[src/rtl/rv_ex_mdu.sv]
// rv_ex_mdu: iterative radix-2 RV32M/RV64M multiply/divide unit with stall handshake and flush
module rv_ex_mdu #(
  parameter int XLEN       = 32,
  parameter int REG_ADDR_W = 5
) (
  input  logic                  clk,
  input  logic                  rst,
  input  logic                  start_i,
  input  logic [2:0]            fun3_i,
  input  logic [XLEN-1:0]       op1_i,
  input  logic [XLEN-1:0]       op2_i,
  input  logic [REG_ADDR_W-1:0] waddr_i,
  input  logic                  flush_i,
  output logic                  stall_o,
  output logic                  busy_o,
  output logic                  valid_o,
  output logic                  we_o,
  output logic [REG_ADDR_W-1:0] waddr_o,
  output logic [XLEN-1:0]       result_o
);
  localparam int CW = $clog2(XLEN);
  typedef enum logic [1:0] {IDLE, CALC, DONE} state_t;
  state_t state, state_n;
  logic [CW-1:0] cnt;
  logic [2:0] fun3;
  logic [REG_ADDR_W-1:0] waddr_q;
  logic [2*XLEN-1:0] acc, acc_n, prod;
  logic [XLEN-1:0] opb, m1_i, m2_i, fast_res, quo, rem, res_n;
  logic [XLEN:0] sum, cand, diff;
  logic s1, s2, s1_i, s2_i, accept, zero_i, ovf_i, fast_i, last;
  always_comb begin
    accept   = state == IDLE && start_i && !flush_i;
    s1_i     = (fun3_i[2] ? !fun3_i[0] : fun3_i[1:0] != 2'b11) && op1_i[XLEN-1];
    s2_i     = (fun3_i[2] ? !fun3_i[0] : fun3_i[1:0] == 2'b01) && op2_i[XLEN-1];
    m1_i     = s1_i ? -op1_i : op1_i;
    m2_i     = s2_i ? -op2_i : op2_i;
    zero_i   = op2_i == '0;
    ovf_i    = fun3_i[2] && !fun3_i[0] && op1_i == {1'b1, {(XLEN-1){1'b0}}} && &op2_i;
    fast_i   = fun3_i[2] && (zero_i || ovf_i);
    fast_res = zero_i ? (fun3_i[1] ? op1_i : '1) : (fun3_i[1] ? '0 : op1_i);
    // multiply: hi half accumulates, lo half shifts out the multiplier
    sum      = {1'b0, acc[2*XLEN-1:XLEN]} + (acc[0] ? {1'b0, opb} : '0);
    // divide: hi half is the partial remainder, lo half shifts dividend out and quotient in
    cand     = acc[2*XLEN-1:XLEN-1];
    diff     = cand - {1'b0, opb};
    acc_n    = fun3[2] ? (diff[XLEN] ? {cand[XLEN-1:0], acc[XLEN-2:0], 1'b0}
                                     : {diff[XLEN-1:0], acc[XLEN-2:0], 1'b1})
                       : {sum, acc[XLEN-1:1]};
    prod     = (s1 ^ s2) ? -acc_n : acc_n;
    quo      = (s1 ^ s2) ? -acc_n[XLEN-1:0] : acc_n[XLEN-1:0];
    rem      = s1 ? -acc_n[2*XLEN-1:XLEN] : acc_n[2*XLEN-1:XLEN];
    res_n    = fun3[2] ? (fun3[1] ? rem : quo)
                       : (fun3 == 3'b000 ? prod[XLEN-1:0] : prod[2*XLEN-1:XLEN]);
    last     = cnt == CW'(XLEN-1);
    state_n  = state;
    case (state)
      IDLE:    state_n = accept ? (fast_i ? DONE : CALC) : IDLE;
      CALC:    state_n = flush_i ? IDLE : (last ? DONE : CALC);
      default: state_n = IDLE;
    endcase
    stall_o  = accept || state == CALC;
    busy_o   = state != IDLE;
    valid_o  = state == DONE && !flush_i;
    we_o     = valid_o;
  end
  always_ff @(posedge clk or posedge rst) begin
    if (rst) begin
      state    <= IDLE;
      cnt      <= '0;
      fun3     <= '0;
      waddr_q  <= '0;
      acc      <= '0;
      opb      <= '0;
      s1       <= 1'b0;
      s2       <= 1'b0;
      result_o <= '0;
      waddr_o  <= '0;
    end else begin
      state <= state_n;
      if (accept) begin
        cnt     <= '0;
        fun3    <= fun3_i;
        waddr_q <= waddr_i;
        s1      <= s1_i;
        s2      <= s2_i;
        acc     <= {{XLEN{1'b0}}, fun3_i[2] ? m1_i : m2_i};
        opb     <= fun3_i[2] ? m2_i : m1_i;
        if (fast_i) begin
          result_o <= fast_res;
          waddr_o  <= waddr_i;
        end
      end else if (state == CALC && !flush_i) begin
        acc <= acc_n;
        cnt <= cnt + 1'b1;
        if (last) begin
          result_o <= res_n;
          waddr_o  <= waddr_q;
        end
      end
    end
  end
endmodule

[config.mk]
export PLATFORM = ihp-sg13g2
export DESIGN_NAME = rv_ex_mdu
export DESIGN_NICKNAME = d
export VERILOG_FILES = /design/src/rtl/rv_ex_mdu.sv
export SDC_FILE = /design/constraint.sdc
export NUM_CORES = 1
export LEC_CHECK = 0
export BUFFER_PORTS_ARGS = -buffer_cell sg13g2_buf_2
export CORE_MARGIN = 20
export CORE_UTILIZATION = 62
export DETAILED_ROUTE_END_ITERATION = 8
export PLACE_DENSITY_LB_ADDON = 0.1
export SYNTH_ARGS = -nofsm -noshare
export SYNTH_HDL_FRONTEND = slang
export SYNTH_SLANG_ARGS = --single-unit
[constraint.sdc]
create_clock -name clk -period 3.56 [get_ports clk]
set_input_delay 0.356 -clock clk [delete_from_list [all_inputs] [get_ports clk]]
set_output_delay 0.356 -clock clk [all_outputs]
set_load 0.02 [all_outputs]
[ihp-sg13g2_excerpts/config.mk]
# From ihp-sg13g2/config.mk (excerpt)
# The design's config.mk overrides what is set with ?=.
export DONT_USE_CELLS += \
sg13g2_lgcp_1 \
sg13g2_sighold \
sg13g2_slgcp_1 \
sg13g2_dfrbp_2
export IO_PLACER_V ?= Metal2
export IO_PLACER_H ?= Metal3
export CORE_MARGIN ?= 17.5
export PLACE_DENSITY ?= 0.65
export MIN_ROUTING_LAYER    ?= Metal2
export MAX_ROUTING_LAYER    ?= Metal5
[ihp-sg13g2_excerpts/tech.lef]
# From ihp-sg13g2/lef/sg13g2_tech.lef (excerpt)
LAYER Metal2
  TYPE ROUTING ;
  DIRECTION VERTICAL ;
  PITCH 0.48 ;
  WIDTH 0.20 ;
END Metal2
LAYER Metal3
  TYPE ROUTING ;
  DIRECTION HORIZONTAL ;
  PITCH 0.42 ;
  WIDTH 0.20 ;
END Metal3
LAYER Metal4
  TYPE ROUTING ;
  DIRECTION VERTICAL ;
  PITCH 0.48 ;
  WIDTH 0.20 ;
END Metal4
LAYER Metal5
  TYPE ROUTING ;
  DIRECTION HORIZONTAL ;
  PITCH 0.42 ;
  WIDTH 0.20 ;
END Metal5
# From ihp-sg13g2/lef/sg13g2_stdcell.lef (excerpt)
SITE CoreSite
  CLASS CORE ;
  SIZE 0.48 BY 3.78 ;
END CoreSite
[ihp-sg13g2_excerpts/setRC.tcl]
# From ihp-sg13g2/setRC.tcl (excerpt)
# Resistance in kohm and capacitance in pF, per um of wire. Final timing uses extracted values instead.
set_layer_rc -layer Metal2 -resistance 2.53519E-03 -capacitance 1.69121E-04
set_layer_rc -layer Metal3 -resistance 1.54329E-03 -capacitance 1.82832E-04
set_layer_rc -layer Metal4 -resistance 6.31424E-04 -capacitance 1.66454E-04
set_layer_rc -layer Metal5 -resistance 6.84051E-04 -capacitance 8.57431E-05
set_wire_rc -signal -resistance 2.07259E-03 -capacitance 1.73072E-04
set_wire_rc -clock -resistance 2.48603E-03 -capacitance 1.44812E-04
[ihp-sg13g2_excerpts/cells.lib]
/* An excerpt, not the whole library; the values are those that the flow read. It holds, for a
   selection of cell families, the type with the most total area after synthesis (run 1). Some cells
   of the worst setup path after synthesis (run 1) are included. Delay tables are given for some
   arcs of that path, cut to the rows and columns near its slews and loads. Where several tables fit
   an arc's edges, the slowest sets its delay; tables that set no delay on this path are left out.
   Everything else is left out. */
/* ihp-sg13g2/lib/sg13g2_stdcell_typ_1p20V_25C.lib */
library (sg13g2_stdcell_typ_1p20V_25C) {
  delay_model : table_lookup;
  capacitive_load_unit (1,pf);
  leakage_power_unit : "1pW";
  time_unit : "1ns";
  voltage_unit : "1V";
  input_threshold_pct_fall : 50;
  input_threshold_pct_rise : 50;
  nom_temperature : 25;
  nom_voltage : 1.2;
  output_threshold_pct_fall : 50;
  output_threshold_pct_rise : 50;
  slew_lower_threshold_pct_fall : 20;
  slew_lower_threshold_pct_rise : 20;
  slew_upper_threshold_pct_fall : 80;
  slew_upper_threshold_pct_rise : 80;
  operating_conditions (sg13g2_stdcell_typ_1p20V_25C) {
    process : 1;
    temperature : 25;
    voltage : 1.2;
  }
  lu_table_template (TIMING_DELAY_7x7ds1) {
    variable_1 : input_net_transition;
    variable_2 : total_output_net_capacitance;
  }
  cell (sg13g2_and4_1) {
    area : 14.5152;
    pin (X) {
      direction : "output";
      function : "(A*B*C*D)";
      timing () {
        related_pin : "B";
        timing_sense : positive_unate;
        timing_type : combinational;
        cell_rise (TIMING_DELAY_7x7ds1) {
          index_1 ("0.0186, 0.0966");
          index_2 ("0.001, 0.0234");
          values ( \
            "0.127583, 0.210797", \
            "0.157046, 0.240545" \
          );
        }
      }
    }
    pin (A) {
      direction : "input";
      capacitance : 0.00236977;
    }
    pin (B) {
      direction : "input";
      capacitance : 0.00249579;
    }
    pin (C) {
      direction : "input";
      capacitance : 0.00249119;
    }
    pin (D) {
      direction : "input";
      capacitance : 0.00249915;
    }
  }
  cell (sg13g2_buf_1) {
    area : 7.2576;
    cell_leakage_power : 110.317;
    pin (X) {
      direction : "output";
      function : "A";
    }
    pin (A) {
      direction : "input";
      capacitance : 0.00226339;
    }
  }
  cell (sg13g2_buf_4) {
    area : 14.5152;
    pin (X) {
      direction : "output";
      function : "A";
      timing () {
        related_pin : "A";
        timing_sense : positive_unate;
        timing_type : combinational;
        cell_fall (TIMING_DELAY_7x7ds1) {
          index_1 ("0.0186, 0.0966");
          index_2 ("0.001, 0.0936");
          values ( \
            "0.0624446, 0.126646", \
            "0.0998451, 0.165055" \
          );
        }
      }
    }
    pin (A) {
      direction : "input";
      capacitance : 0.00370215;
    }
  }
  cell (sg13g2_dfrbpq_1) {
    area : 48.9888;
    cell_leakage_power : 510.516;
    pin (Q) {
      direction : "output";
      function : "IQ";
      timing () {
        related_pin : "CLK";
        timing_sense : non_unate;
        timing_type : rising_edge;
        cell_fall (TIMING_DELAY_7x7ds1) {
          index_1 ("0.0186, 0.0966, 0.174");
          index_2 ("0.001, 0.0234, 0.039");
          values ( \
            "0.154285, 0.209118, 0.243731", \
            "0.191894, 0.246853, 0.281603", \
            "0.217177, 0.272107, 0.306819" \
          );
        }
      }
    }
    pin (CLK) {
      direction : "input";
      capacitance : 0.00276968;
    }
    pin (D) {
      direction : "input";
      capacitance : 0.00141962;
    }
    pin (RESET_B) {
      direction : "input";
      capacitance : 0.00508666;
    }
    ff (IQ,IQN) {
      clear : "RESET_B'";
      clocked_on : "CLK";
      next_state : "D";
    }
  }
  cell (sg13g2_mux2_1) {
    area : 18.144;
    pin (X) {
      direction : "output";
      function : "(!S*A0)+(S*A1)";
      timing () {
        related_pin : "S";
        timing_sense : negative_unate;
        timing_type : combinational;
        when : "(A0 * !A1)";
        cell_fall (TIMING_DELAY_7x7ds1) {
          index_1 ("0.0186, 0.0966, 0.174");
          index_2 ("0.001, 0.0234, 0.039");
          values ( \
            "0.138607, 0.204684, 0.240811", \
            "0.171992, 0.237997, 0.274246", \
            "0.193266, 0.259153, 0.295551" \
          );
        }
      }
    }
    pin (A0) {
      direction : "input";
      capacitance : 0.00278055;
    }
    pin (A1) {
      direction : "input";
      capacitance : 0.00288461;
    }
    pin (S) {
      direction : "input";
      capacitance : 0.00505031;
    }
  }
  cell (sg13g2_nand2_1) {
    area : 7.2576;
    cell_leakage_power : 81.2456;
    pin (Y) {
      direction : "output";
      function : "!(A*B)";
    }
    pin (A) {
      direction : "input";
      capacitance : 0.00288593;
    }
    pin (B) {
      direction : "input";
      capacitance : 0.00297812;
    }
  }
  cell (sg13g2_nand3_1) {
    area : 9.072;
    pin (Y) {
      direction : "output";
      function : "!(A*B*C)";
      timing () {
        related_pin : "C";
        timing_sense : negative_unate;
        timing_type : combinational;
        cell_rise (TIMING_DELAY_7x7ds1) {
          index_1 ("0.0186, 0.0966");
          index_2 ("0.001, 0.0234, 0.039");
          values ( \
            "0.0313866, 0.0958941, 0.139441", \
            "0.0617536, 0.139592, 0.184045" \
          );
        }
      }
    }
    pin (A) {
      direction : "input";
      capacitance : 0.00287977;
    }
    pin (B) {
      direction : "input";
      capacitance : 0.00300949;
    }
    pin (C) {
      direction : "input";
      capacitance : 0.00297917;
    }
  }
  cell (sg13g2_o21ai_1) {
    area : 9.072;
    cell_leakage_power : 126.64;
    pin (Y) {
      direction : "output";
      function : "!((A1+A2)*B1)";
    }
    pin (A1) {
      direction : "input";
      capacitance : 0.00337155;
    }
    pin (A2) {
      direction : "input";
      capacitance : 0.0033406;
    }
    pin (B1) {
      direction : "input";
      capacitance : 0.00320963;
    }
  }
  cell (sg13g2_xnor2_1) {
    area : 14.5152;
    cell_leakage_power : 194.767;
    pin (Y) {
      direction : "output";
      function : "!(A^B)";
    }
    pin (A) {
      direction : "input";
      capacitance : 0.00562179;
    }
    pin (B) {
      direction : "input";
      capacitance : 0.00508831;
    }
  }
}
# Cells and area after synthesis (run 1), for the excerpt's cell types

Cells by type:

| cell             | count | area (µm²) |
|---|---|---|
| dfrbpq_1         | 150   | 7348.3 |
| o21ai_1          | 317   | 2875.8 |
| xnor2_1          | 165   | 2395.0 |
| nand2_1          | 303   | 2199.1 |
| buf_1            | 300   | 2177.3 |
| mux2_1           | 113   | 2050.3 |
| nand3_1          | 83    | 753.0 |
| buf_4            | 20    | 290.3 |
| and4_1           | 19    | 275.8 |
| other types (29) | 1384  | 13514.9 |
| total            | 2854  | 33879.7 |

# Slew, load and delay along the worst setup path after synthesis (run 1)

Ideal clock, no wire load.

Kind: register -> register
Clock arrival at the launching flip-flop: 0.0000 ns

Arc by arc:

| cell           | pins     | edges        | slew at the input (ns) | load capacitance (pF) | arc delay (ns) |
|---|---|---|---|---|---|
| dfrbpq_1       | CLK -> Q | rise -> fall | 0.0000                 | 0.0168                | 0.1839 |
| buf_16         | A -> X   | fall -> fall | 0.0597                 | 0.0304                | 0.0879 |
| nand2b_2       | A_N -> Y | fall -> fall | 0.0231                 | 0.0060                | 0.0977 |
| a221oi_1       | B1 -> Y  | fall -> rise | 0.0350                 | 0.0027                | 0.1160 |
| buf_2          | A -> X   | rise -> rise | 0.1038                 | 0.0130                | 0.1145 |
| o21ai_1        | A2 -> Y  | rise -> fall | 0.0415                 | 0.0061                | 0.0683 |
| a221oi_1       | B2 -> Y  | fall -> rise | 0.0657                 | 0.0085                | 0.1917 |
| a221oi_1       | A2 -> Y  | rise -> fall | 0.1753                 | 0.0036                | 0.1254 |
| buf_4          | A -> X   | fall -> fall | 0.0864                 | 0.0107                | 0.1018 |
| or4_1          | D -> X   | fall -> fall | 0.0258                 | 0.0026                | 0.1492 |
| buf_2          | A -> X   | fall -> fall | 0.0409                 | 0.0106                | 0.0844 |
| and3_1         | C -> X   | fall -> fall | 0.0304                 | 0.0036                | 0.0816 |
| [2 not listed] | -        | -            | -                      | -                     | - |
| o21ai_1        | A1 -> Y  | fall -> rise | 0.0291                 | 0.0057                | 0.1038 |
| nand4_1        | D -> Y   | rise -> fall | 0.0978                 | 0.0057                | 0.1468 |
| a221oi_1       | B1 -> Y  | fall -> rise | 0.1052                 | 0.0027                | 0.1395 |
| buf_2          | A -> X   | rise -> rise | 0.1046                 | 0.0181                | 0.1227 |
| and4_1         | B -> X   | rise -> rise | 0.0510                 | 0.0039                | 0.1504 |
| buf_4          | A -> X   | rise -> rise | 0.0432                 | 0.0205                | 0.1000 |
| nand3_1        | A -> Y   | rise -> fall | 0.0385                 | 0.0036                | 0.0663 |
| buf_4          | A -> X   | fall -> fall | 0.0635                 | 0.0220                | 0.0986 |
| nor3_1         | B -> Y   | fall -> rise | 0.0330                 | 0.0051                | 0.1125 |
| mux2_1         | S -> X   | rise -> fall | 0.1076                 | 0.0027                | 0.1801 |
| a21o_1         | A1 -> X  | fall -> fall | 0.0350                 | 0.0029                | 0.1036 |
| nand3_1        | C -> Y   | fall -> rise | 0.0277                 | 0.0014                | 0.0361 |

Data arrival time: 2.9176 ns
Data required time: 3.4413 ns
Slack: 0.5237 ns

==> results.yml, run 1 <==
final_layout:
  drive_gt1_frac: 0.0814
  multi_input_area_mm2: 0.0227
  insertedDiodeCount: 0
  mostFrequentLayoutCells: "341 x buf_1, 317 x o21ai_1, 303 x nand2_1"
  final_common_cell: "buf_1"
  area_delta_synth_final_pct: 7.15
  fin_util: 0.675
  seqCellArea_mm2: 0.00735
  final_nets: 3101
  n_fill_cell: 2892
clocking:
  cts.sinks: 150
  cts-root-buf: "buf_8"
  hold_buffers: 0
  cts_max_level: 5
  cts_buffers: 49
  clock_path_buffers: 3
  cts_tree: "built"
  insertion_delay_ps: 390
  clk_pin_slew_ps: 30
routing:
  drt-total-wl_um: 93200
  firstDrtPassIters: 5
  viasPerCell: 7.04
  dr.first_iter.drc_count: 1935
  wl_metal4_um: 9710
  wl_metal3_um: 42000
  vias: 21400
  drt-metal2-wl_um: 41200
  drc_errors: 0
  ant_nets: 0
  routedWlPerCell_um: 30.7
power:
  leakagePower_nw: 1270
  ir_drop_v: 0.0116
  powerDensity_mw_per_mm2: 320
  total_power_w: 0.0116
status:
  status: "finished, violations left"
  violations: "max-fanout violations"
logic_synthesis:
  syn_area_per_cell_um2: 11.9
  ys_seq_area_frac: 0.217
  synth_top_area_cell: "dfrbpq_1"
  ys_seq_elements: 150
  yosys_warnings: 1
  synth_fp_nets: 2930
  netlist_area_mm2: 0.0339
  synth_top_area_share: 0.217
  yosys.cell_types.count: 38
  netlist_instances: 2854
  synth.area.top_cells: "dfrbpq_1 22%, o21ai_1 8.5%, xnor2_1 7.1%"
  ys.flop_type: "dfrbpq_1"
critical_path:
  crit_fanout: 7
  start_kind: "flop"
  critPathArrivalTime_ps: 3790
  end_kind: "flop"
  rrSetupSlack_ps: 40
  critPathKind: "flop to flop"
  critPathRequiredTime_ps: 3830
die:
  dieWidth_um: 274
  die_area_mm2: 0.0750
  nWellTaps: 0
  die_h_um: 274
  core-area_mm2: 0.0538
  pin_count: 117
  start_util: 0.630
  num_rows: 61
sta:
  rsz0062_at_grt: "yes"
  drv_fanout: 1
  slew_headroom: 0.793
  fin_ws_ps: 35.7
  hold_viol: 0
  worst_slew_pin_slew_ps: 519
  period_needed_ps: 3520
  fin_tns_setup_ps: 0
  finalCritPeriodShare: 0.990
  slew_viol_final: 0
  setup_viol: 0
  fmax_mhz: 284
  clock_skew_ps: 20.0
global_routing:
  grt_pass1_wl_um: 140000
  antenna_found_initial: 0
  grt_max_degree: 17
  grt_pass1_vias: 20000
  groute.usage.overall: 0.157
  grt_remaining_overflow: 0
placed_design:
  gp_congestion: 0.613
  port_buffers: 116
  dp_hpwl_um: 77200
  place_ws_ps: -143
flow_run:
  drv_cap: 0
min_path:
  hold_class: "input pin to flop"
## worst paths after layout
check                        startpoint      endpoint  depth (start not counted)
max                              opb[1]  result_o[29]                         23
min                           fun3_i[0]       fun3[0]                          3
max reg2reg                      opb[1]  result_o[29]                         23
min reg2reg                result_o[12]  result_o[12]                          2
max in group asynchronous           rst       acc[44]                          5
min in group asynchronous           rst    waddr_q[0]                          2
## repair_timing
action,CTS,global route
gates resized for setup,3,30
endpoints found under the setup margin,8,32
setup buffers,4,33
pin swaps,1,26
## cell usage after synthesis, types with 2 or more instances
cell,n
o21ai_1,317
nand2_1,303
buf_1,300
nor2_1,240
a21oi_1,230
xnor2_1,165
dfrbpq_1,150
mux2_1,113
inv_1,108
nor3_1,92
nand3_1,83
xor2_1,82
and2_1,75
a22oi_1,64
nor2b_1,63
a221oi_1,56
buf_2,56
nand2b_1,49
a21o_1,48
nand4_1,46
nor4_1,43
or2_1,33
and3_1,20
buf_4,20
nand3b_1,20
and4_1,19
or3_1,19
or4_1,12
buf_8,8
nor4_2,7
buf_16,2
inv_2,2
nand2_2,2
nor2_2,2
nor3_2,2
## registers in the layout, indices dropped and copies added (netlist names)
signal	flops
acc	64
cnt	5
fun3	3
opb	32
result_o	32
s1	1
s2	1
state	2
waddr_o	5
waddr_q	5
## stage by stage
| stage | area [um2] | std cells | hold WS [ps] |
|---|---|---|---|
| 4_1_cts | 35900 | 3001 | 149 |
| 3_3_place_gp | 34300 | 2938 | 288 |
| 6_report | 36300 | 3033 | 179 |
| 5_1_grt | 36300 | 3033 | 102 |
| 3_5_place_dp | 34300 | 2938 | 287 |
| 2_1_floorplan | 33900 | 2854 | 288 |
## power by group
| group | total [W] | internal, W | switching, W |
|---|---|---|---|
| Combinational | 0.00651 | 0.00248 | 0.00402 |
| Clock | 0.00196 | 0.00134 | 0.000617 |
| Sequential | 0.00315 | 0.00280 | 0.000350 |
## worst max-delay path: stages, from the launching register on
cell and delay (ps):
dfrbpq_2 180, nand2b_2 110, a221oi_1 200, buf_2 140
nor3_2 40, a221oi_1 190, buf_2 140, a221oi_1 130
a221oi_1 210, buf_2 130, nand3_1 90, buf_2 140
mux2_1 160, nand4_1 160, a221oi_1 200, buf_2 150
and4_1 200, nand4_1 170, buf_2 140, buf_1 90
o21ai_1 130, nand4_1 150, nand4_1 80, a21o_1 110
## routing by layer
layer | track usage | up-vias | share of wire
Metal5 | 0 | - | 0.0021
Metal4 | 0.0169 | 24 | 0.10
Metal3 | 0.254 | 1269 | 0.45
Metal2 | 0.372 | 9920 | 0.44
Metal1 | - | 10200 | -
## layout make-up
type / count / area share
inverter: 111 / 0.0169
multi-input combinational: 2207 / 0.626
sequential: 150 / 0.203
clock inverter: 10 / 0.00150
clock buffer: 49 / 0.0414
timing repair buffer: 506 / 0.111
## kinds of logic (layout without fill, tap and decap cells)
logic type	Yosys count	count (layout)	synth area share
flip-flops	150	150	0.217
buffers and inverters	497	676	0.114
multiplexers	113	113	0.0605
AO/OA/AOI/OAI	715	715	0.209
AND/OR/NAND/NOR	1132	1132	0.294
XOR/XNOR	247	247	0.106
(Power assumes the default switching activity.)
==> run 2: changes to the inputs <==
--- a/config.mk
+++ b/config.mk
@@ -6,6 +6,8 @@
 export NUM_CORES = 1
 export LEC_CHECK = 0
 export BUFFER_PORTS_ARGS = -buffer_cell sg13g2_buf_2
+export CAP_MARGIN = 0
+export CORE_ASPECT_RATIO = 1.4
 export CORE_MARGIN = 20
 export CORE_UTILIZATION = 62
 export DETAILED_ROUTE_END_ITERATION = 8
@@ -13,3 +15,4 @@
 export SYNTH_ARGS = -nofsm -noshare
 export SYNTH_HDL_FRONTEND = slang
 export SYNTH_SLANG_ARGS = --single-unit
+export TNS_END_PERCENT = 30
==> run 2 against run 1 <==
Clock skew is 1.0 ps lower; flip-flop and latch count unchanged; via count is 1.1% higher; largest cell class unchanged; worst setup slack improved by 27 ps; hold slack got worse by 1.5 ps; cell count decreased by 0.49%; critical endpoint is now result_o[24]; global-route usage up 0.079 points; maximum frequency grew 0.76%; cell area down 0.18%; the run still ends with max-fanout violations unresolved.
==> results.yml, run 2 (synthesis results as in run 1) <==
min_path:
  min_from: "waddr_i[0]"
  hold_depth: 2
  hold_class: "input pin to flop"
routing:
  drc_errors: 0
  routedWlPerCell_um: 30.5
  vias: 21600
  viasPerCell: 7.16
  ant_nets: 0
  firstDrtPassIters: 5
  drt-total-wl_um: 91900
  dr.first_iter.drc_count: 2189
sta:
  setup_viol: 0
  finalCritPeriodShare: 0.983
  worst_slew_pin_slew_ps: 668
  hold_viol: 0
  fmax_mhz: 286
  drv_fanout: 1
  period_needed_ps: 3500
  slew_headroom: 0.733
  slew_viol_final: 0
  clock_skew_ps: 19.0
critical_path:
  critPathKind: "flop to flop"
  end_kind: "flop"
  critPathArrivalTime_ps: 3770
  critPathMostFrequentCell: "buf_2"
  crit_fanout: 8
  critPathMaxStageDelay_ps: 270
  crit_slowest_cell: "and4_1"
  start_kind: "flop"
  rrSetupSlack_ps: 60
  rr_worst_depth: 23
  r2r_start: "acc[32]"
  path_cells: "nand2b_2 -> a221oi_1 -> buf_2 -> o21ai_1 -> a221oi_1 -> buf_2 -> a221oi_1 -> buf_2 -> a221oi_1 -> buf_2 -> and3_2 -> buf_2 -> buf_2 -> or4_1 -> nand4_1 -> nor3_2 -> and4_1 -> nand3_1 -> buf_1 -> nor3_1 -> mux2_1 -> a21o_1 -> nand3_1"
  critPathRequiredTime_ps: 3830
  critPathLaunch: "acc[32]"
power:
  power_frac_comb: 0.558
  powerDensity_mw_per_mm2: 319
  sw_frac_of_total: 0.427
  ir_drop_v: 0.00625
  total_power_w: 0.0116
  pwr-share-seq: 0.272
  leakagePower_nw: 1270
  p_switching_w: 0.00493
  clockPowerShare: 0.170
  p_int_w: 0.00662
global_routing:
  grt_remaining_overflow: 0
  grt_pass1_vias: 19600
  grt_max_degree: 17
  groute.usage.overall: 0.158
  grt_pass1_wl_um: 136000
  antenna_found_initial: 0
final_layout:
  largest_reg_flops: 64
  mostFrequentLayoutCells: "325 x buf_1, 317 x o21ai_1, 303 x nand2_1"
  seqCellArea_mm2: 0.00735
  final_nets: 3086
  layoutNonFillerInstCount: 3018
  n_fill_cell: 2859
  reg.largest.list: "acc x64, opb x32, result_o x32"
  final_common_cell: "buf_1"
  insertedDiodeCount: 0
  multi_input_area_mm2: 0.0227
  area_delta_synth_final_pct: 6.96
  drive_gt1_frac: 0.0818
  regMostFlops: "acc"
status:
  status: "finished, violations left"
  violations: "max-fanout violations"
placed_design:
  dp_hpwl_um: 76300
  dp_cells: 2928
  gp_congestion: 0.598
  port_buffers: 116
die:
  dieWidth_um: 238
  die_area_mm2: 0.0752
  core-area_mm2: 0.0537
  pin_count: 117
  start_util: 0.631
  die_h_um: 317
  num_rows: 72
  nWellTaps: 0
clocking:
  clock_path_buffers: 3
  cts-root-buf: "buf_8"
  hold_buffers: 0
  cts.sinks: 150
  cts_buffers: 49
  clk_pin_slew_ps: 30
  cts_max_level: 5
  insertion_delay_ps: 390
  cts_tree: "built"
flow_run:
  drv_cap: 0
## run 2: layer usage
metal / wire length (um) / GRT usage / vias up
Metal1: - / - / 10100
Metal2: 42500 / 0.396 / 10000
Metal3: 38000 / 0.234 / 1450
Metal4: 11300 / 0.0209 / 20
Metal5: 121 / 0 / -
## run 2: metrics by stage
stage	utilization	hold WS [ps]	worst slack, ps	cell area [um2]	setup TNS, ps
after floorplan	-	288	440	33900	0
after global placement	0.639	288	26.4	34300	0
after detailed placement	0.639	292	-134	34300	-1060
after CTS	0.669	107	3.08	35900	0
after global routing	0.675	119	-30.3	36200	-191
final	0.675	177	62.3	36200	0
## run 2: path summary, 6_finish.rpt
path	end
max in group asynchronous	result_o[2]
min in group asynchronous	waddr_o[1]
setup reg to reg	result_o[24]
hold / removal	waddr_q[0]
hold reg to reg	result_o[11]
setup / recovery	result_o[24]
## run 2: what timing repair did
| action | CTS | global route |
|---|---|---|
| resized for setup | 0 | 20 |
| setup buffers | 2 | 29 |
| setup endpoints to repair | 11 | 32 |
| endpoints found under the hold margin | 0 | 0 |
| pin swaps | 2 | 23 |
## run 2: power by group through the flow
stage | Sequential, W | Combinational, W | Clock (W)
after floorplan | 0.00292 | 0.00493 | 0
after global placement | 0.00314 | 0.00600 | 0
after detailed placement | 0.00315 | 0.00610 | 0
after CTS | 0.00313 | 0.00617 | 0.00196
after global routing | 0.00318 | 0.00698 | 0.00204
final | 0.00315 | 0.00645 | 0.00196
## run 2: area by class of cell
type,instances,share of cell area
Clock buffer,49,0.0415
Clock inverter,10,0.00150
Inverter,111,0.0169
Multi-Input combinational cell,2207,0.628
Sequential cell,150,0.203
Timing Repair Buffer,491,0.110
## run 2: critical path: cells and delay by family (launching register included)
family                 cells  cell delay [ps]
muxes                      1              200
and+or+nand+nor            9             1350
AOI/OAI and AO/OA          6              700
DFF                        1              250
buffers and inverters      7              890
==> run 3: changes to the inputs <==
--- a/config.mk
+++ b/config.mk
@@ -11,6 +11,7 @@
 export CORE_MARGIN = 20
 export CORE_UTILIZATION = 62
 export DETAILED_ROUTE_END_ITERATION = 8
+export MAX_ROUTING_LAYER = Metal4
 export PLACE_DENSITY_LB_ADDON = 0.1
 export SYNTH_ARGS = -nofsm -noshare
 export SYNTH_HDL_FRONTEND = slang
==> run 3 against run 2 <==
The run still ends with max-fanout violations unresolved; critical path depth down 1; maximum frequency grew 0.39%; sequential power about the same; clock skew barely moved; largest cell class unchanged; highest routed layer is now Metal4.
==> results.yml, run 3 (synthesis results as in run 1) <==
sta:
  finalCritPeriodShare: 0.979
  clock_skew_ps: 18.8
  hold_viol: 0
  period_needed_ps: 3480
  setup_viol: 0
  drv_fanout: 1
  fmax_mhz: 287
  hold_ws_ps: 176
  worst_slew_pin_slew_ps: 638
  slew_headroom: 0.745
  slew_viol_final: 0
routing:
  routedWlPerCell_um: 30.4
  viasPerCell: 7.14
  drc_errors: 0
  vias: 21500
  drt-total-wl_um: 91700
  ant_nets: 0
  firstDrtPassIters: 5
  dr.first_iter.drc_count: 2103
global_routing:
  grt_pass1_wl_um: 137000
  antenna_found_initial: 0
  grt_remaining_overflow: 0
  grt_max_degree: 17
  grt_pass1_vias: 19700
  groute.usage.overall: 0.218
final_layout:
  drive_gt1_frac: 0.0823
  reg.largest.list: "acc x64, opb x32, result_o x32"
  n_fill_cell: 2859
  mostFrequentLayoutCells: "323 x buf_1, 317 x o21ai_1, 303 x nand2_1"
  fin_util: 0.675
  insertedDiodeCount: 0
  regMostFlops: "acc"
  multi_input_area_mm2: 0.0228
  final_nets: 3082
  final_common_cell: "buf_1"
  area_delta_synth_final_pct: 6.91
  fin_area_mm2: 0.0362
  seqCellArea_mm2: 0.00735
  largest_reg_flops: 64
die:
  die_h_um: 317
  num_rows: 72
  die_area_mm2: 0.0752
  core-area_mm2: 0.0537
  pin_count: 117
  start_util: 0.631
  dieWidth_um: 238
  nWellTaps: 0
power:
  ir_drop_v: 0.00622
  powerDensity_mw_per_mm2: 319
  p_int_w: 0.00661
  p_switching_w: 0.00493
  total_power_w: 0.0115
  power_frac_comb: 0.558
  clockPowerShare: 0.170
  pwr-share-seq: 0.273
  sw_frac_of_total: 0.427
  leakagePower_nw: 1270
critical_path:
  critPathRequiredTime_ps: 3830
  end_kind: "flop"
  critPathArrivalTime_ps: 3750
  critPathMostFrequentCell: "buf_2"
  path_cells: "nand2b_2 -> a221oi_1 -> buf_2 -> o21ai_1 -> a221oi_1 -> buf_2 -> a221oi_1 -> buf_2 -> a221oi_1 -> buf_2 -> and3_2 -> buf_2 -> or4_1 -> nand4_1 -> nor3_2 -> and4_1 -> nand3_1 -> buf_1 -> nor3_1 -> mux2_1 -> a21o_1 -> nand3_1"
  critPathMaxStageDelay_ps: 270
  start_kind: "flop"
  crit_fanout: 8
  crit_slowest_cell: "and4_1"
  rr_worst_depth: 22
  critPathKind: "flop to flop"
flow_run:
  drv_cap: 0
clocking:
  hold_buffers: 0
  insertion_delay_ps: 390
  cts.sinks: 150
  cts-root-buf: "buf_8"
  clock_path_buffers: 3
  clk_pin_slew_ps: 30
  cts_max_level: 5
  cts_buffers: 49
  cts_tree: "built"
min_path:
  hold_class: "input pin to flop"
  hold_depth: 2
placed_design:
  gp_congestion: 0.751
  placed_area_mm2: 0.0343
  dp_hpwl_um: 76300
  port_buffers: 116
status:
  status: "finished, violations left"
  violations: "max-fanout violations"
[run 3: cell types whose count changed in the layout (fill, tap and decap cells not counted), sizes merged]
cell	delta
buf	-4
[run 3: critical path, delay by kind of cell, from the launching register on]
family | cells | cell delay, ps
buffers and inverters | 6 | 820
AOI/OAI and AO/OA | 6 | 710
DFF | 1 | 250
muxes | 1 | 210
and+or+nand+nor | 9 | 1380
[run 3: cell type report]
type,count,share of cell area
Multi-Input combinational cell,2207,0.628
Inverter,111,0.0169
Sequential cell,150,0.203
Clock buffer,49,0.0415
Clock inverter,10,0.00150
Timing Repair Buffer,487,0.109
[run 3: power groups by stage]
stage,Clock (W),Combinational [W],Sequential [W]
CTS,0.00196,0.00617,0.00313
global placement,0,0.00600,0.00314
floorplan,0,0.00493,0.00292
global route,0.00204,0.00695,0.00319
detailed placement,0,0.00610,0.00315
finish,0.00196,0.00643,0.00315
[run 3: worst paths after layout]
path | startpoint | end | slack, ps
max in group asynchronous | rst | result_o[10] | 2290
min reg2reg | result_o[11] | result_o[11] | 300
max | acc[32] | result_o[24] | 80
max reg2reg | acc[32] | result_o[24] | 80
min in group asynchronous | rst | waddr_o[1] | 300
min | waddr_i[0] | waddr_q[0] | 180
[run 3: per-layer routing]
metal / track usage / share of wire / wire (um)
Metal2: 0.394 / 0.45 / 41500
Metal5: - / 0 / 0
Metal4: 0.0236 / 0.13 / 12100
Metal3: 0.233 / 0.42 / 38100
[run 3: what timing repair did]
action                                  4_1_cts  5_1_grt
endpoints found under the setup margin       11       32
setup buffers                                 2       25
resized for setup                             0       24
pin swaps                                     2       31
[run 3: stage by stage]
step / instances / setup WS [ps] / setup TNS [ps]
2_1_floorplan: 2854 / 440 / 0
3_3_place_gp: 2928 / 26.4 / 0
3_5_place_dp: 2928 / -134 / -1060
4_1_cts: 2989 / 3.08 / 0
5_1_grt: 3014 / -31.9 / -123
6_report: 3014 / 75.9 / 0
